The PDK used here is ASAP7 with modified .lib files: the timing, capacitance and power values were changed, while the .lef, .gds and wire RC files are unchanged. All results below are for the modified .lib, and differ from what the original PDK gives.

===== src/rtl/mcs_wb_bridge.sv =====
// MicroBlaze MCS IO bus to Wishbone classic master bridge.
// One outstanding transfer; a bus watchdog ends stalled cycles and latches a sticky flag.
module mcs_wb_bridge #(
    parameter int ADDR_WIDTH = 32,
    parameter int DATA_WIDTH = 32,
    parameter int TIMEOUT    = 255
) (
    input  logic                  CLK,
    input  logic                  RST,
    input  logic                  IO_addr_strobe,
    input  logic                  IO_read_strobe,
    input  logic                  IO_write_strobe,
    input  logic [ADDR_WIDTH-1:0] IO_address,
    input  logic [DATA_WIDTH-1:0] IO_write_data,
    output logic [DATA_WIDTH-1:0] IO_read_data,
    output logic                  IO_ready,
    output logic                  CYC,
    output logic                  STB,
    output logic                  WE,
    output logic [ADDR_WIDTH-1:0] ADDR,
    output logic [DATA_WIDTH-1:0] DAT_O,
    input  logic [DATA_WIDTH-1:0] DAT_I,
    input  logic                  ACK,
    output logic                  timeout_flag,
    input  logic                  timeout_clr
);

    typedef enum logic [1:0] {IDLE, BUS, RESP} state_t;

    typedef struct packed {
        logic                  we;
        logic [ADDR_WIDTH-1:0] addr;
        logic [DATA_WIDTH-1:0] data;
    } req_t;

    localparam logic [15:0]           TO_CNT  = 16'(TIMEOUT);
    localparam logic [DATA_WIDTH-1:0] TO_DATA = DATA_WIDTH'(32'hDEAD_BEEF);

    state_t      state;
    logic [15:0] cnt;
    logic [15:0] cnt_nxt;
    logic        req_valid;
    logic        expired;
    req_t        req;

    // Both strobes together resolve to a write.
    assign req_valid = IO_addr_strobe & (IO_read_strobe | IO_write_strobe);
    assign req.we    = IO_write_strobe;
    assign req.addr  = IO_address;
    assign req.data  = IO_write_data;

    // Count includes the current BUS cycle, so BUS lasts at most TIMEOUT cycles.
    assign cnt_nxt = cnt + 16'd1;
    assign expired = (cnt_nxt == TO_CNT);

    always_ff @(posedge CLK or negedge RST) begin
        if (!RST) begin
            state        <= IDLE;
            cnt          <= '0;
            CYC          <= 1'b0;
            STB          <= 1'b0;
            WE           <= 1'b0;
            ADDR         <= '0;
            DAT_O        <= '0;
            IO_ready     <= 1'b0;
            IO_read_data <= '0;
            timeout_flag <= 1'b0;
        end else begin
            IO_ready <= 1'b0;
            if (timeout_clr)
                timeout_flag <= 1'b0;

            case (state)
                IDLE: begin
                    if (req_valid) begin
                        ADDR  <= req.addr;
                        DAT_O <= req.data;
                        WE    <= req.we;
                        CYC   <= 1'b1;
                        STB   <= 1'b1;
                        cnt   <= '0;
                        state <= BUS;
                    end
                end

                BUS: begin
                    cnt <= cnt_nxt;
                    if (ACK) begin
                        CYC      <= 1'b0;
                        STB      <= 1'b0;
                        WE       <= 1'b0;
                        IO_ready <= 1'b1;
                        if (!WE)
                            IO_read_data <= DAT_I;
                        state <= RESP;
                    end else if (expired) begin
                        CYC          <= 1'b0;
                        STB          <= 1'b0;
                        WE           <= 1'b0;
                        IO_ready     <= 1'b1;
                        // Placed after the clear so a coincident timeout keeps the flag set.
                        timeout_flag <= 1'b1;
                        if (!WE)
                            IO_read_data <= TO_DATA;
                        state <= RESP;
                    end
                end

                RESP: begin
                    state <= IDLE;
                end

                default: begin
                    state <= IDLE;
                end
            endcase
        end
    end

endmodule


===== config.mk =====
export PLATFORM = asap7
export DESIGN_NAME = mcs_wb_bridge
export DESIGN_NICKNAME = d
export VERILOG_FILES = /design/src/rtl/mcs_wb_bridge.sv
export SDC_FILE = /design/constraint.sdc
export NUM_CORES = 1
export LEC_CHECK = 0
export BC_NLDM_LIB_FILES = /design/modified/asap7sc7p5t_AO_RVT_FF_nldm_211120.lib /design/modified/asap7sc7p5t_INVBUF_RVT_FF_nldm_220122.lib /design/modified/asap7sc7p5t_OA_RVT_FF_nldm_211120.lib /design/modified/asap7sc7p5t_SIMPLE_RVT_FF_nldm_211120.lib /design/modified/asap7sc7p5t_SEQ_RVT_FF_nldm_220123.lib
export BUFFER_PORTS_ARGS = -buffer_cell BUFx2_ASAP7_75t_R
export CELL_PAD_IN_SITES_DETAIL_PLACEMENT = 0
export CELL_PAD_IN_SITES_GLOBAL_PLACEMENT = 2
export CORE_MARGIN = 2.5
export CORE_UTILIZATION = 33
export CORNER = BC
export DETAILED_ROUTE_END_ITERATION = 10
export GPL_TIMING_DRIVEN = 0
export PLACE_DENSITY_LB_ADDON = 0.1
export SYNTH_ARGS = -nofsm -noshare
export SYNTH_HDL_FRONTEND = slang
export SYNTH_SLANG_ARGS = --single-unit

===== constraint.sdc =====
# times in ps, capacitances in fF
create_clock -name CLK -period 500 [get_ports CLK]
set_clock_uncertainty 15 [all_clocks]
set_input_delay 75 -clock CLK [delete_from_list [all_inputs] [get_ports CLK]]
set_output_delay 75 -clock CLK [all_outputs]
set_load 2 [all_outputs]

===== asap7_excerpts/config.mk =====
# From asap7/config.mk (excerpt)
# The design's config.mk overrides what is set with ?=.
export DONT_USE_CELLS          = *x1p*_ASAP7* *xp*_ASAP7*
export DONT_USE_CELLS          += SDF* ICG*
export IO_PLACER_H             ?= M4
export IO_PLACER_V             ?= M5
export PLACE_DENSITY ?= 0.60
export MIN_ROUTING_LAYER       ?= M2
export MIN_CLK_ROUTING_LAYER   ?= M4
export MAX_ROUTING_LAYER       ?= M7

===== asap7_excerpts/tech.lef =====
# From asap7/lef/asap7_tech_1x_201209.lef (excerpt)
LAYER M2
  TYPE ROUTING ;
  DIRECTION HORIZONTAL ;
  WIDTH 0.018 ;
  PITCH 0.045 0.036 ;
END M2
LAYER M3
  TYPE ROUTING ;
  DIRECTION VERTICAL ;
  PITCH 0.036 ;
  WIDTH 0.018 ;
END M3
LAYER M4
  TYPE ROUTING ;
  DIRECTION HORIZONTAL ;
  PITCH 0.048 ;
  WIDTH 0.024 ;
END M4
LAYER M5
  TYPE ROUTING ;
  DIRECTION VERTICAL ;
  PITCH 0.048 ;
  WIDTH 0.024 ;
END M5
LAYER M6
  TYPE ROUTING ;
  DIRECTION HORIZONTAL ;
  PITCH 0.064 ;
  WIDTH 0.032 ;
END M6
LAYER M7
  TYPE ROUTING ;
  DIRECTION VERTICAL ;
  PITCH 0.064 ;
  WIDTH 0.032 ;
  TYPE ROUTING ;
  DIRECTION VERTICAL ;
END M7
# From asap7/lef/asap7sc7p5t_28_R_1x_220121a.lef (excerpt)
SITE asap7sc7p5t
  CLASS CORE ;
  SIZE 0.054 BY 0.270 ;
END asap7sc7p5t

===== asap7_excerpts/setRC.tcl =====
# From asap7/setRC.tcl (excerpt)
# Resistance in kohm and capacitance in fF, per um of wire. Final timing uses extracted values instead.
set_layer_rc -layer M2 -resistance 4.62311E-02 -capacitance 1.84542E-01
set_layer_rc -layer M3 -resistance 3.63251E-02 -capacitance 1.53955E-01
set_layer_rc -layer M4 -resistance 2.03083E-02 -capacitance 1.89434E-01
set_layer_rc -layer M5 -resistance 1.93005E-02 -capacitance 1.71593E-01
set_layer_rc -layer M6 -resistance 1.18619E-02 -capacitance 1.76146E-01
set_layer_rc -layer M7 -resistance 1.25311E-02 -capacitance 1.47030E-01
set_wire_rc -signal -resistance 3.23151E-02 -capacitance 1.73323E-01
set_wire_rc -clock -resistance 5.13971E-02 -capacitance 1.44549E-01

===== asap7_excerpts/modified/cells.lib =====
/* modified .lib: these are not the original PDK's values */
/* Excerpt of the modified library that the flow read. It holds, for a selection of cell families,
   the type with the most instances after synthesis of the first run. Some cells of the worst setup
   path after layout of the first run are included. Delay tables are given for some arcs of that
   path, cut to the rows and columns near its slews and loads. Where several tables fit an arc's
   edges, the slowest sets its delay; tables that set no delay on this path are left out. The other
   tables are samples, cut to their first index points. Units and nominal conditions, the same in
   each file, are given once. Everything else is left out. */
/* /design/modified/asap7sc7p5t_AO_RVT_FF_nldm_211120.lib (modified) */
library (asap7sc7p5t_AO_RVT_FF_nldm_211120) {
  delay_model : table_lookup;
  capacitive_load_unit (1,ff);
  leakage_power_unit : "1pW";
  time_unit : "1ps";
  voltage_unit : "1V";
  input_threshold_pct_fall : 50;
  input_threshold_pct_rise : 50;
  nom_voltage : 0.77;
  output_threshold_pct_fall : 50;
  output_threshold_pct_rise : 50;
  slew_lower_threshold_pct_fall : 10;
  slew_lower_threshold_pct_rise : 10;
  slew_upper_threshold_pct_fall : 90;
  slew_upper_threshold_pct_rise : 90;
  lu_table_template (delay_template_7x7_x1) {
    variable_1 : input_net_transition;
    variable_2 : total_output_net_capacitance;
  }
  power_lut_template (power_template_7x7_x1) {
    variable_1 : input_transition_time;
    variable_2 : total_output_net_capacitance;
  }
  cell (AO21x1_ASAP7_75t_R) {
    area : 0.08748;
    leakage_power () {
      value : 77.9143;
    }
    pin (Y) {
      direction : output;
      function : "(A1 * A2) + (B)";
      timing () {
        related_pin : "A1";
        timing_sense : positive_unate;
        timing_type : combinational;
        cell_rise (delay_template_7x7_x1) {
          index_1 ("5, 10, 20");
          index_2 ("0.72, 1.44");
          values ( \
            "23.5035, 27.8394", \
            "25.177, 29.52", \
            "27.9479, 32.3703" \
          );
        }
      }
      internal_power () {
        related_pin : "B";
        when : "(!A1 * !A2)";
        rise_power (power_template_7x7_x1) {
          index_1 ("5, 10, 20");
          index_2 ("0.72, 1.44, 2.88");
          values ( \
            "0.090931, 0.0952088, 0.0989186", \
            "0.0865649, 0.0900849, 0.0939247", \
            "0.0840084, 0.0871992, 0.0912544" \
          );
        }
      }
    }
    pin (A1) {
      direction : input;
      capacitance : 0.589008;
    }
    pin (A2) {
      direction : input;
      capacitance : 0.602464;
    }
    pin (B) {
      direction : input;
      capacitance : 0.60274;
    }
  }
}
/* /design/modified/asap7sc7p5t_INVBUF_RVT_FF_nldm_220122.lib (modified) */
library (asap7sc7p5t_INVBUF_RVT_FF_nldm_211120) {
  lu_table_template (delay_template_7x7_x1) {
    variable_1 : input_net_transition;
    variable_2 : total_output_net_capacitance;
  }
  cell (BUFx2_ASAP7_75t_R) {
    area : 0.0729;
    leakage_power () {
      value : 102.635;
    }
    pin (Y) {
      direction : output;
      function : "A";
    }
    pin (A) {
      direction : input;
      capacitance : 0.657828;
    }
  }
  cell (BUFx3_ASAP7_75t_R) {
    area : 0.08748;
    pin (Y) {
      direction : output;
      function : "A";
      timing () {
        related_pin : "A";
        timing_sense : positive_unate;
        timing_type : combinational;
        cell_fall (delay_template_7x7_x1) {
          index_1 ("20, 40, 80");
          index_2 ("2.88, 5.76, 11.52");
          values ( \
            "22.732, 26.0711, 31.9903", \
            "28.528, 32.0152, 38.0509", \
            "36.6522, 40.3379, 46.5152" \
          );
        }
      }
    }
    pin (A) {
      direction : input;
      capacitance : 0.790605;
    }
  }
  cell (INVx1_ASAP7_75t_R) {
    area : 0.04374;
    leakage_power () {
      value : 43.0534;
    }
    pin (Y) {
      direction : output;
      function : "!A";
      timing () {
        related_pin : "A";
        timing_sense : negative_unate;
        timing_type : combinational;
        cell_rise (delay_template_7x7_x1) {
          index_1 ("5, 10");
          index_2 ("0.72, 1.44, 2.88");
          values ( \
            "9.47243, 13.0742, 20.127", \
            "12.168, 16.1412, 23.1623" \
          );
        }
      }
    }
    pin (A) {
      direction : input;
      capacitance : 0.772599;
    }
  }
}
/* /design/modified/asap7sc7p5t_OA_RVT_FF_nldm_211120.lib (modified) */
library (asap7sc7p5t_OA_RVT_FF_nldm_211120) {
  lu_table_template (delay_template_7x7_x1) {
    variable_1 : input_net_transition;
    variable_2 : total_output_net_capacitance;
  }
  cell (OAI21x1_ASAP7_75t_R) {
    area : 0.11664;
    leakage_power () {
      value : 60.4392;
    }
    pin (Y) {
      direction : output;
      function : "(!A1 * !A2) + (!B)";
      timing () {
        related_pin : "B";
        timing_sense : negative_unate;
        timing_type : combinational;
        when : "(!A1 * A2)";
        cell_fall (delay_template_7x7_x1) {
          index_1 ("10, 20, 40");
          index_2 ("0.72, 1.44");
          values ( \
            "9.41877, 11.3344", \
            "11.7006, 14.2041", \
            "14.6473, 17.9156" \
          );
        }
      }
    }
    pin (A1) {
      direction : input;
      capacitance : 1.1029;
    }
    pin (A2) {
      direction : input;
      capacitance : 0.960239;
    }
    pin (B) {
      direction : input;
      capacitance : 1.22721;
    }
  }
}
/* /design/modified/asap7sc7p5t_SIMPLE_RVT_FF_nldm_211120.lib (modified) */
library (asap7sc7p5t_SIMPLE_RVT_FF_nldm_250407) {
  lu_table_template (delay_template_7x7) {
    variable_1 : input_net_transition;
    variable_2 : total_output_net_capacitance;
  }
  power_lut_template (power_template_7x7) {
    variable_1 : input_transition_time;
    variable_2 : total_output_net_capacitance;
  }
  cell (AND3x1_ASAP7_75t_R) {
    area : 0.08748;
    cell_leakage_power : 48.3617;
    leakage_power () {
      value : 48.3617;
    }
    pin (Y) {
      direction : output;
      function : "(A * B * C)";
      timing () {
        related_pin : "A";
        timing_sense : positive_unate;
        timing_type : combinational;
        cell_rise (delay_template_7x7) {
          index_1 ("5, 10");
          index_2 ("0.72, 1.44");
          values ( \
            "17.6378, 20.5044", \
            "19.044, 21.8946" \
          );
        }
      }
      internal_power () {
        related_pin : "C";
        rise_power (power_template_7x7) {
          index_1 ("5, 10");
          index_2 ("0.72, 1.44, 2.88");
          values ( \
            "0.23176, 0.238054, 0.245649", \
            "0.224926, 0.231152, 0.238771" \
          );
        }
      }
    }
    pin (A) {
      direction : input;
      capacitance : 0.614123;
    }
    pin (B) {
      direction : input;
      capacitance : 0.5757;
    }
    pin (C) {
      direction : input;
      capacitance : 0.606692;
    }
  }
  cell (NAND2x1_ASAP7_75t_R) {
    area : 0.08748;
    cell_leakage_power : 73.753;
    leakage_power () {
      value : 73.753;
    }
    pin (Y) {
      direction : output;
      function : "(!A) + (!B)";
      timing () {
        related_pin : "A";
        timing_sense : negative_unate;
        timing_type : combinational;
        cell_rise (delay_template_7x7) {
          index_1 ("5, 10");
          index_2 ("0.72, 1.44");
          values ( \
            "8.84063, 11.1232", \
            "10.7091, 13.0053" \
          );
        }
      }
    }
    pin (A) {
      direction : input;
      capacitance : 0.981872;
    }
    pin (B) {
      direction : input;
      capacitance : 0.9833;
    }
  }
  cell (NOR2x1_ASAP7_75t_R) {
    area : 0.08748;
    cell_leakage_power : 44.038;
    leakage_power () {
      value : 44.038;
    }
    pin (Y) {
      direction : output;
      function : "(!A * !B)";
      timing () {
        related_pin : "A";
        timing_sense : negative_unate;
        timing_type : combinational;
        cell_rise (delay_template_7x7) {
          index_1 ("5, 10, 20");
          index_2 ("0.72, 1.44, 2.88");
          values ( \
            "8.51189, 10.8817, 15.5169", \
            "10.0408, 12.4863, 17.1446", \
            "12.0106, 14.9263, 20.1024" \
          );
        }
      }
    }
    pin (A) {
      direction : input;
      capacitance : 0.926024;
    }
    pin (B) {
      direction : input;
      capacitance : 0.938561;
    }
  }
  cell (OR2x2_ASAP7_75t_R) {
    area : 0.08748;
    cell_leakage_power : 116.411;
    leakage_power () {
      value : 116.411;
    }
    pin (Y) {
      direction : output;
      function : "(A) + (B)";
    }
    pin (A) {
      direction : input;
      capacitance : 0.493742;
    }
    pin (B) {
      direction : input;
      capacitance : 0.491956;
    }
  }
  cell (OR5x1_ASAP7_75t_R) {
    area : 0.11664;
    pin (Y) {
      direction : output;
      function : "(A) + (B) + (C) + (D) + (E)";
      timing () {
        related_pin : "B";
        timing_sense : positive_unate;
        timing_type : combinational;
        cell_fall (delay_template_7x7) {
          index_1 ("10, 20");
          index_2 ("1.44, 2.88, 5.76");
          values ( \
            "36.825, 42.8037, 52.6552", \
            "39.2296, 45.1917, 55.064" \
          );
        }
      }
    }
    pin (A) {
      direction : input;
      capacitance : 0.487912;
    }
    pin (B) {
      direction : input;
      capacitance : 0.449331;
    }
    pin (C) {
      direction : input;
      capacitance : 0.447608;
    }
    pin (D) {
      direction : input;
      capacitance : 0.447957;
    }
    pin (E) {
      direction : input;
      capacitance : 0.483018;
    }
  }
  cell (TIEHIx1_ASAP7_75t_R) {
    area : 0.04374;
    cell_leakage_power : 0.985924;
    leakage_power () {
      value : 0.985924;
    }
    pin (H) {
      direction : output;
      function : "1";
    }
  }
  cell (XNOR2x2_ASAP7_75t_R) {
    area : 0.16038;
    cell_leakage_power : 98.7936;
    leakage_power () {
      value : 98.7936;
    }
    pin (Y) {
      direction : output;
      function : "(A * B) + (!A * !B)";
      timing () {
        related_pin : "B";
        timing_sense : non_unate;
        timing_type : combinational;
        cell_rise (delay_template_7x7) {
          index_1 ("20, 40");
          index_2 ("2.88, 5.76, 11.52");
          values ( \
            "26.9135, 31.0242, 38.8419", \
            "30.5535, 34.6663, 42.4845" \
          );
        }
      }
    }
    pin (A) {
      direction : input;
      capacitance : 0.930726;
    }
    pin (B) {
      direction : input;
      capacitance : 0.872332;
    }
  }
}
/* /design/modified/asap7sc7p5t_SEQ_RVT_FF_nldm_220123.lib (modified) */
library (asap7sc7p5t_SEQ_RVT_FF_nldm_220123) {
  lu_table_template (delay_template_7x7) {
    variable_1 : input_net_transition;
    variable_2 : total_output_net_capacitance;
  }
  power_lut_template (passive_power_template_7x1) {
    variable_1 : input_transition_time;
  }
  cell (DFFASRHQNx1_ASAP7_75t_R) {
    area : 0.37908;
    leakage_power () {
      value : 139.19;
    }
    pin (QN) {
      direction : output;
      function : "IQN";
      timing () {
        related_pin : "CLK";
        timing_sense : non_unate;
        timing_type : rising_edge;
        cell_fall (delay_template_7x7) {
          index_1 ("5, 10, 20");
          index_2 ("5.76, 11.52");
          values ( \
            "102.066, 130.186", \
            "104.844, 132.963", \
            "109.921, 138.035" \
          );
        }
      }
    }
    pin (CLK) {
      direction : input;
      capacitance : 0.452837;
      internal_power () {
        when : "(!D * !RESETN * !SETN * !QN)";
        rise_power (passive_power_template_7x1) {
          index_1 ("5, 10");
          values ( \
            "0.20739, 0.204389" \
          );
        }
      }
    }
    pin (D) {
      direction : input;
      capacitance : 0.561086;
    }
    pin (RESETN) {
      direction : input;
      capacitance : 0.722618;
    }
    pin (SETN) {
      direction : input;
      capacitance : 1.04801;
    }
    ff (IQN,IQNN) {
      clear : "!SETN";
      clocked_on : "CLK";
      next_state : "!D";
      preset : "!RESETN";
    }
  }
}

The following results are with the modified .lib, not the original.
# Use of the excerpt's cells after synthesis of the first run
[synth_cells_by_type]
columns = ["cell_type", "n", "area_um2"]
rows = [
  ["DFFASRHQNx1", 118, 44.731],
  ["INVx1", 115, 5.030],
  ["AO21x1", 100, 8.748],
  ["AND3x1", 66, 5.774],
  ["NAND2x1", 45, 3.937],
  ["BUFx2", 32, 2.333],
  ["NOR2x1", 30, 2.624],
  ["OAI21x1", 12, 1.400],
  ["OR2x2", 5, 0.437],
  ["XNOR2x2", 4, 0.642],
  ["BUFx3", 3, 0.262],
  ["OR5x1", 1, 0.117],
  ["TIEHIx1", 1, 0.044],
  ["other types (18)", 49, 5.686],
  ["total", 581, 81.765],
]

# Worst setup path after layout of the first run, arc by arc
# With extracted wires. A load is pins plus wire; the timer also models wire resistance, so a delay can differ from the table's value at that load.
[layout_launch]
kind = "register to register"
launch_clock_arrival_ps = 79.9
[layout_path_arcs]
columns = ["cell_type", "arc", "edge_in_out", "input_wire_delay_ps", "input_slew_ps", "output_load_fF", "cell_delay_ps", "out_arrival_ps"]
rows = [
  ["DFFASRHQNx1", "CLK->QN", "rise->fall", 0.0, 13.8, 6.01, 107.6, 187.5],
  ["OR4x1", "A->Y", "fall->fall", 0.9, 77.8, 1.56, 47.0, 235.4],
  ["BUFx6f", "A->Y", "fall->fall", 0.1, 17.9, 8.16, 22.3, 257.8],
  ["OR4x2", "B->Y", "fall->fall", 1.4, 14.6, 5.20, 45.3, 304.4],
  ["XNOR2x2", "B->Y", "fall->rise", 0.3, 26.6, 3.40, 28.7, 333.5],
  ["OAI21x1", "B->Y", "rise->fall", 0.3, 16.0, 0.53, 10.2, 343.9],
  ["OR5x1", "B->Y", "fall->fall", 0.0, 11.5, 4.56, 48.3, 392.3],
  ["BUFx3", "A->Y", "fall->fall", 1.0, 38.3, 7.75, 32.9, 426.2],
  ["OA211x2", "B->Y", "fall->fall", 2.0, 22.9, 0.91, 36.6, 464.7],
]
[layout_capture]
t_arrival_ps = 464.9
required_ps = 555.1
setup_slack_ps = 90.3

The following results are with the modified .lib, not the original.
==> results of run 1 <==
-- sequential cells by signal (all words and copies together) (netlist names) --
signal and cells:
state 2, IO_read_data 32, IO_ready 1, cnt 16
DAT_O 32, WE 1, STB 1, timeout_flag 1
ADDR 32
-- worst max-delay path by stage --
stage	slack [ps]	start	cells after the start	to
final	90	cnt[0]	8	IO_read_data[17]
after global routing	79	cnt[0]	8	IO_read_data[29]
after CTS	90	cnt[0]	8	IO_read_data[30]
after detailed placement	97	cnt[0]	8	IO_read_data[17]
after global placement	100	cnt[0]	8	IO_read_data[13]
after floorplan	123	cnt[0]	8	IO_read_data[10]
-- kinds of logic (layout without fill, tap and decap cells) --
group	count (synthesis)	in the layout	synth area share, %
compound gates	140	140	16.5
buf+inv	151	409	9.50
other cells	1	118	0.0535
xor+xnor	4	4	0.785
flops	118	118	54.7
simple gates	167	167	18.4
-- synthesized netlist by cell type, drive strengths merged (3+ instances only) --
library cell / instances
AO32: 3
NOR2: 30
OR2: 6
OR4: 6
AND3: 66
OA21: 10
OR3: 6
XNOR2: 4
INV: 115
OA211: 9
NAND2: 45
DFFASRHQN: 118
AND4: 3
BUF: 36
OAI21: 12
AO21: 100
OAI22: 4
-- critical path: stages (launching register included) --
cell and delay [ps]:
DFFASRHQNx1 108, OR4x1 47, BUFx6f 22, OR4x2 45
XNOR2x2 29, OAI21x1 10, OR5x1 48, BUFx3 33
OA211x2 37
-- metrics by stage --
step	cell area (um^2)	hold slack, ps	utilization [%]
6_report	113	4.20	47.0
5_1_grt	113	0.173	47.0
4_1_cts	113	1.19	46.8
3_5_place_dp	106	53.2	43.8
3_3_place_gp	105	54.2	43.6
2_1_floorplan	86.9	29.4	-
-- area by class of cell --
class / count / area (um^2) / share of cell area [%]
multi-input cells: 311 / 29.2 / 25.8
clock inverters: 6 / 0.510 / 0.450
well taps: 114 / 3.32 / 2.93
inverters: 115 / 5.03 / 4.44
repair buffers: 226 / 17.0 / 15.0
clock buffers: 26 / 5.60 / 4.94
tie cells: 118 / 5.16 / 4.56
flip-flops and latches: 118 / 44.7 / 39.5
plain buffers: 36 / 2.74 / 2.42
-- layer usage --
metal / share of wire, % / GRT usage [%] / up-vias
M7: 0 / 0 / -
M6: 0 / 0 / 0
M5: 9.9 / 4.16 / 2
M4: 12 / 4.38 / 148
M3: 41 / 10.9 / 355
M2: 37 / 13.4 / 3410
M1: - / - / 2466
-- power groups by stage --
stage,combinational (W),clock (W),sequential (W)
3_5_place_dp,0.000471,0,0.000368
3_3_place_gp,0.000467,0,0.000367
2_1_floorplan,0.000313,0,0.000360
4_1_cts,0.000476,0.000342,0.000363
5_1_grt,0.000502,0.000352,0.000368
6_report,0.000465,0.000334,0.000362
-- what timing repair did --
item / in CTS / in global routing
resized for setup: 0 / 0
hold buffers: 13 / 8
endpoints found under the hold margin: 36 / 8
==> results.json, run 1 <==
{
  "status": "complete, no violations",
  "die_w_um": 20.7,
  "grt_first_pass_wirelength_um": 3530,
  "cp-start-kind": "register",
  "hold_start": "IO_write_data[24]",
  "wl_per_cell_um": 2.21,
  "clock_sinks": 118,
  "internal_power_w": 0.000646,
  "wl_m2_um": 871,
  "layout_common_cells": "BUFx2, DFFASRHQNx1, TIEHIx1",
  "required_ps": 555,
  "row_count": 57,
  "core_area_um2": 241,
  "grt_max_degree": 49,
  "synth_top_area_share_pct": 54.7,
  "synthTopCellsByArea": "DFFASRHQNx1, AO21x1, AND3x1",
  "p_sw_share_pct": 44.3,
  "cts-root-buf": "BUFx4",
  "synthFlopType": "DFFASRHQNx1",
  "share_comb_of_total_power_pct": 40.0,
  "avgSynthCellArea_um2": 0.141,
  "synth_top_area_cell": "DFFASRHQNx1",
  "dp_slack_ps": 97.3,
  "hold_violations": 0,
  "track_usage_pct": 6.56,
  "p_per_area_nw_per_um2": 10200,
  "gp_congestion": 0.534,
  "die_area_um2": 430,
  "tns_ps": 0,
  "clk_latency_ps": 80,
  "slew_headroom_pct": 66.8,
  "cts_htree_levels": 4,
  "period_minus_slack_ps": 410,
  "ys_types": 31,
  "antenna_cells": 0,
  "area_delta_synth_final_pct": 38.6,
  "hold_path_end": "DAT_O[24]",
  "firstDrtPassIters": 4,
  "min_period_over_period_pct": 81.9,
  "ys_warn_count": 1,
  "mostFrequentLayoutCell": "BUFx2",
  "hp-class": "input pin to register",
  "numPortBuffers": 203,
  "num_vias": 6381,
  "drtIter0Drc": 151,
  "whs_path_depth": 3,
  "ys_ff_latch": 118,
  "clk_path_buf_depth": 2,
  "drive_gt1_share_pct": 34.9,
  "hpwl_um": 1880,
  "ant_nets": 0,
  "worst-path-max-fanout": 10,
  "tightest_slew_ps": 106,
  "vias_per_cell": 5.96,
  "timing.rr.start": "cnt[0]",
  "max_freq_ghz": 2.44,
  "nets": 1046,
  "die_height_um": 20.7,
  "drcViolationCount": 0,
  "end_kind": "register",
  "rr_worst_depth": 8,
  "finalNonFillerCells": 1070,
  "p_sw_w": 0.000515,
  "grt_overflow": 0,
  "pwr-share-seq_pct": 31.2,
  "peakVddDrop_mv": 2.58,
  "clk_pin_slew_ps": 15,
  "total_power_w": 0.00116,
  "postCtsSetupBuffers": 0,
  "drv_slew": 0,
  "arrival_ps": 465,
  "cts_tree": "done",
  "syn_inst": 581,
  "ios": 204,
  "rsz0062_at_grt": "false",
  "numCtsBuffers": 17,
  "critPathKind": "register to register",
  "wl_um": 2360,
  "m4_wirelength_um": 291,
  "first_global_vias": 6085,
  "fin_ws_ps": 90.3,
  "r2r_slack_ps": 90,
  "power_frac_clock_pct": 28.8,
  "n_fill_cell": 1333,
  "syn-cell-area_um2": 81.8,
  "synthArstFlopShare_pct": 100,
  "r2r_end": "IO_read_data[17]",
  "start_util_pct": 33.9,
  "finalSetupViolations": 0,
  "placedCellCount": 1017,
  "maxCapViolCount": 0,
  "p_leak_nw": 52.4,
  "m3WireLength_um": 964,
  "yosysSeqAreaShare_pct": 54.7
}
Note: power is estimated with default switching activity, not from simulation.
==> run 2: changes to the inputs <==
Settings changed: CORE_UTILIZATION 33 to 30.
Clock period 500 ps to 330 ps, I/O delays scaled along.
The following results are with the modified .lib, not the original.
==> run 2 against run 1 <==
Against the previous run: the flow now finishes with violations (negative setup slack); final cell count increased by 20%; clock power increased by 45%; die area increased by 7.6%; wire length increased by 11%; cell area increased by 15%; clock-buffer cell count decreased by 2; sequential power increased by 49%; largest cell class unchanged.
==> results.json, run 2 (synthesized netlist as in run 1, its figures left out) <==
{
  "path_cells": "OR4x1 > OR4x2 > XNOR2x2 > OAI21x1 > OR5x2 > BUFx6f > OA211x2",
  "power_frac_clock_pct": 26.7,
  "core_area_um2": 267,
  "maxCapViolCount": 0,
  "clock_sinks": 118,
  "layout_common_cells": "BUFx2, DFFASRHQNx1, TIEHIx1",
  "required_ps": 386,
  "row_count": 60,
  "num_vias": 7324,
  "holdWs_ps": 2.39,
  "violations": "negative setup slack",
  "firstDrtPassIters": 4,
  "final_core_util_pct": 48.7,
  "start_util_pct": 30.6,
  "peakVddDrop_mv": 4.22,
  "wl_per_cell_um": 2.03,
  "ant_nets": 0,
  "die_area_um2": 463,
  "ios": 204,
  "hp-class": "input pin to asynchronous set/reset pin",
  "drtIter0Drc": 176,
  "numCtsBuffers": 17,
  "grt_first_pass_wirelength_um": 3960,
  "grt_overflow": 0,
  "p_leak_nw": 67.1,
  "pwr-share-seq_pct": 29.8,
  "p_per_area_nw_per_um2": 14000,
  "clk_latency_ps": 81,
  "n_fill_cell": 1479,
  "critPathKind": "register to register",
  "nets": 1258,
  "die_w_um": 21.5,
  "track_usage_pct": 6.80,
  "hpwl_um": 1950,
  "status": "finished, violations left",
  "antenna_cells": 0,
  "p_sw_w": 0.000821,
  "reg_top3": "ADDR: 32 flops, DAT_O: 32 flops, IO_read_data: 32 flops",
  "clk_path_buf_depth": 2,
  "slew_headroom_pct": 66.9,
  "numPortBuffers": 203,
  "max_freq_ghz": 2.72,
  "cts_tree": "done",
  "placed_area_um2": 106,
  "area_delta_synth_final_pct": 58.8,
  "tns_ps": -1120,
  "worst-path-max-fanout": 7,
  "p_sw_share_pct": 45.3,
  "cts-root-buf": "BUFx4",
  "finalSetupViolations": 36,
  "hold_violations": 0,
  "design_area_um2": 130,
  "gp_congestion": 0.526,
  "period_minus_slack_ps": 368,
  "vias_per_cell": 5.69,
  "max_stage_delay_ps": 86,
  "die_height_um": 21.5,
  "cp-start-kind": "register",
  "drive_gt1_share_pct": 48.0,
  "min_period_over_period_pct": 112,
  "wl_um": 2610,
  "drcViolationCount": 0,
  "rr_worst_depth": 7,
  "rsz0062_at_grt": "true",
  "mostFrequentLayoutCell": "BUFx2",
  "first_global_vias": 7211,
  "internal_power_w": 0.000990,
  "r2r_end": "IO_read_data[8]",
  "critPathSlowestCell": "DFFASRHQNx1",
  "arrival_ps": 425,
  "fin_ws_ps": -38.1,
  "r2r_slack_ps": -38,
  "end_kind": "register",
  "timing.rr.start": "cnt[3]",
  "grt_max_degree": 53,
  "clk_pin_slew_ps": 15,
  "total_power_w": 0.00181,
  "share_comb_of_total_power_pct": 43.4,
  "drv_slew": 0,
  "cts_htree_levels": 4,
  "tightest_slew_ps": 106
}
==> run 2: cell types whose count changed in the layout (fill, tap and decap cells not counted), sizes merged <==
cell  change
BUF     +210
INV       +2
==> run 2: worst max-delay path, delay by kind of cell, from the launching register on <==
| family | cells | cell delay [ps] |
|---|---|---|
| compound gates | 2 | 43 |
| xor+xnor | 1 | 27 |
| buf+inv | 1 | 30 |
| flops | 1 | 86 |
| simple gates | 3 | 153 |
==> run 2: worst max-delay path by stage <==
| stage | start | to | slack [ps] |
|---|---|---|---|
| floorplan | cnt[0] | IO_read_data[10] | -46 |
| global placement | cnt[0] | IO_read_data[7] | -71 |
| global route | cnt[3] | IO_read_data[19] | -46 |
| CTS | cnt[3] | IO_read_data[20] | -43 |
| finish | cnt[3] | IO_read_data[8] | -38 |
| detailed placement | cnt[0] | IO_read_data[6] | -75 |
==> run 2: through the flow <==
step           std cells  setup slack [ps]
6_report            1288             -38.1
5_1_grt             1288             -46.2
4_1_cts             1282             -42.7
3_5_place_dp        1023             -74.8
3_3_place_gp        1021             -71.0
2_1_floorplan        698             -46.0
==> run 2: final cells by class <==
cell class                      instances  area, um^2  area share [%]
Buffer                                 35        2.78            2.14
Clock buffer                           24        4.93            3.79
Clock inverter                          8       0.685           0.528
Inverter                              115        5.04            3.88
Multi-Input combinational cell        311        30.0            23.1
Sequential cell                       118        44.7            34.4
Tap cell                              120        3.50            2.69
Tie cell                              118        5.16            3.97
Timing Repair Buffer                  439        33.0            25.4
==> run 2: power by group through the flow <==
stage / Combinational (W) / Sequential, W / Clock, W
2_1_floorplan: 0.000475 / 0.000546 / 0
3_3_place_gp: 0.000714 / 0.000557 / 0
3_5_place_dp: 0.000719 / 0.000557 / 0
4_1_cts: 0.000789 / 0.000542 / 0.000494
5_1_grt: 0.000847 / 0.000550 / 0.000512
6_report: 0.000787 / 0.000540 / 0.000485
==> run 2: layer usage <==
| metal | GRT usage [%] | up-vias | wire, um |
|---|---|---|---|
| M1 | - | 2890 | - |
| M2 | 14.3 | 3898 | 995 |
| M3 | 12.5 | 395 | 1120 |
| M4 | 3.97 | 139 | 313 |
| M5 | 2.88 | 2 | 186 |
| M6 | 0 | 0 | 0 |
| M7 | 0 | - | 0 |
==> run 2: repair_timing <==
item / in CTS / in global routing
resized for setup: 20 / 9
hold endpoints to repair: 207 / 0
gates cloned: 2 / 0
setup buffers: 15 / 8
pin swaps: 7 / 11
setup endpoints to repair: 73 / 44
hold buffers: 210 / 0
==> run 3: changes to the inputs <==
Settings changed: CORE_ASPECT_RATIO set to 2.
The following results are with the modified .lib, not the original.
==> run 3 against run 2 <==
Against the previous run: setup slack got worse by 2.3 ps; wire length increased by 2.1%; non-clock buffer count decreased by 3; the run still ends with negative setup slack unresolved; largest power group unchanged.
==> results.json, run 3 (synthesized netlist as in run 1, its figures left out) <==
{
  "design_area_um2": 132,
  "numPortBuffers": 203,
  "wl_per_cell_um": 2.00,
  "m4_wirelength_um": 275,
  "internal_power_w": 0.00105,
  "grt_first_pass_wirelength_um": 4040,
  "dp_slack_ps": -82.7,
  "core_area_um2": 266,
  "drv_slew": 0,
  "antenna_cells": 0,
  "total_power_w": 0.00186,
  "status": "finished, violations left",
  "area_delta_synth_final_pct": 61.4,
  "row_count": 85,
  "drive_gt1_share_pct": 47.6,
  "num_vias": 7333,
  "wl_um": 2670,
  "p_per_area_nw_per_um2": 14100,
  "placed_area_um2": 107,
  "max_freq_ghz": 2.70,
  "clk_latency_ps": 79,
  "first_global_vias": 7271,
  "min_period_over_period_pct": 112,
  "rsz0062_at_grt": "true",
  "slew_headroom_pct": 59.5,
  "start_util_pct": 30.7,
  "wl_m2_um": 954,
  "peakVddDrop_mv": 3.58,
  "end_kind": "register",
  "clk_pin_slew_ps": 11,
  "hold_violations": 0,
  "tightest_slew_ps": 130,
  "maxCapViolCount": 0,
  "cts-root-buf": "BUFx8",
  "ios": 204,
  "clock_sinks": 118,
  "hp-class": "input pin to asynchronous set/reset pin",
  "fin_ws_ps": -40.4,
  "violations": "negative setup slack",
  "p_leak_nw": 68.3,
  "nets": 1255,
  "track_usage_pct": 6.87,
  "die_w_um": 16.7,
  "p_sw_share_pct": 43.9,
  "placedCellCount": 1073,
  "mostFrequentLayoutCell": "BUFx2",
  "cp-start-kind": "register",
  "firstDrtPassIters": 4,
  "die_height_um": 28.3,
  "period_minus_slack_ps": 370,
  "finalSetupViolations": 36,
  "share_comb_of_total_power_pct": 41.9,
  "grt_max_degree": 49,
  "m3WireLength_um": 1310,
  "drcViolationCount": 0,
  "required_ps": 363,
  "pwr-share-seq_pct": 29.0,
  "holdWs_ps": 3.93,
  "finalNonFillerCells": 1333,
  "vias_per_cell": 5.50,
  "drtIter0Drc": 104,
  "numCtsBuffers": 17,
  "cts_htree_levels": 4,
  "reg_top3": "ADDR: 32 flops, DAT_O: 32 flops, IO_read_data: 32 flops",
  "cts_tree": "done",
  "clk_path_buf_depth": 2,
  "critPathKind": "register to register",
  "grt_overflow": 0,
  "worst-path-max-fanout": 7,
  "hpwl_um": 2020,
  "p_sw_w": 0.000819,
  "power_frac_clock_pct": 29.1,
  "gp_congestion": 0.533,
  "ant_nets": 0,
  "layout_common_cells": "BUFx2, DFFASRHQNx1, TIEHIx1",
  "die_area_um2": 473,
  "arrival_ps": 403
}
==> run 3: cell count changes in the layout (fill, tap and decap cells not counted), moves of 4 or more <==
cell / before / now
BUFx4f: 0 / 7
BUFx12: 4 / 0
BUFx16f: 2 / 18
BUFx2: 444 / 440
INVx4: 5 / 0
BUFx3: 23 / 27
BUFx10: 16 / 0
==> run 3: layer usage <==
layer	track usage, %	part of all wire [%]	up-vias
M7	0	0	-
M2	12.9	36	3979
M5	2.41	4.8	0
M1	-	-	2882
M6	0	0	0
M3	14.3	49	381
M4	3.93	10	91
==> run 3: worst paths after layout <==
check	start	end	slack, ps	cells past startpoint
worst min register to register	cnt[14]	cnt[14]	58	1
worst max-delay path	cnt[10]	IO_read_data[10]	-40	7
worst min-delay path	RST	cnt[9]	4	5
min in group CLK	DAT_I[25]	IO_read_data[25]	6	5
worst max register to register	cnt[10]	IO_read_data[10]	-40	7
max in group asynchronous	RST	cnt[3]	222	6
==> run 3: power by group through the flow <==
stage	Combinational [W]	Clock (W)	Sequential, W
3_5_place_dp	0.000719	0	0.000558
6_report	0.000780	0.000542	0.000541
5_1_grt	0.000839	0.000574	0.000552
2_1_floorplan	0.000475	0	0.000546
4_1_cts	0.000781	0.000555	0.000543
3_3_place_gp	0.000714	0	0.000558
==> run 3: layout make-up <==
class / instances / area [um^2]
plain buffers: 35 / 2.84
clock buffers: 30 / 6.60
fillers: 1472 / 134
inverters: 115 / 5.04
multi-input cells: 311 / 29.8
flip-flops and latches: 118 / 44.7
well taps: 170 / 4.96
tie cells: 118 / 5.16
repair buffers: 436 / 32.8
==> run 3: stage by stage <==
stage               utilization [%]  TNS, ps
finish                         49.5    -1210
global route                   49.5    -1507
CTS                            49.0    -1086
detailed placement             40.3    -3019
global placement               40.0    -2894
floorplan                         -    -1433
==> run 3: repair_timing <==
action,CTS,global route
endpoints found under the setup margin,78,71
endpoints found under the hold margin,135,4
pin swaps,2,14
setup buffers,17,6
gates cloned,1,2
gates resized for setup,14,17
hold buffers,201,4
==> run 3: critical path: stages (launching register included) <==
cell and delay (ps):
DFFASRHQNx1 90, OR3x1 37, OR4x2 46, XNOR2x2 27
OAI21x1 10, OR5x2 63, BUFx4f 33, NAND2x1 13
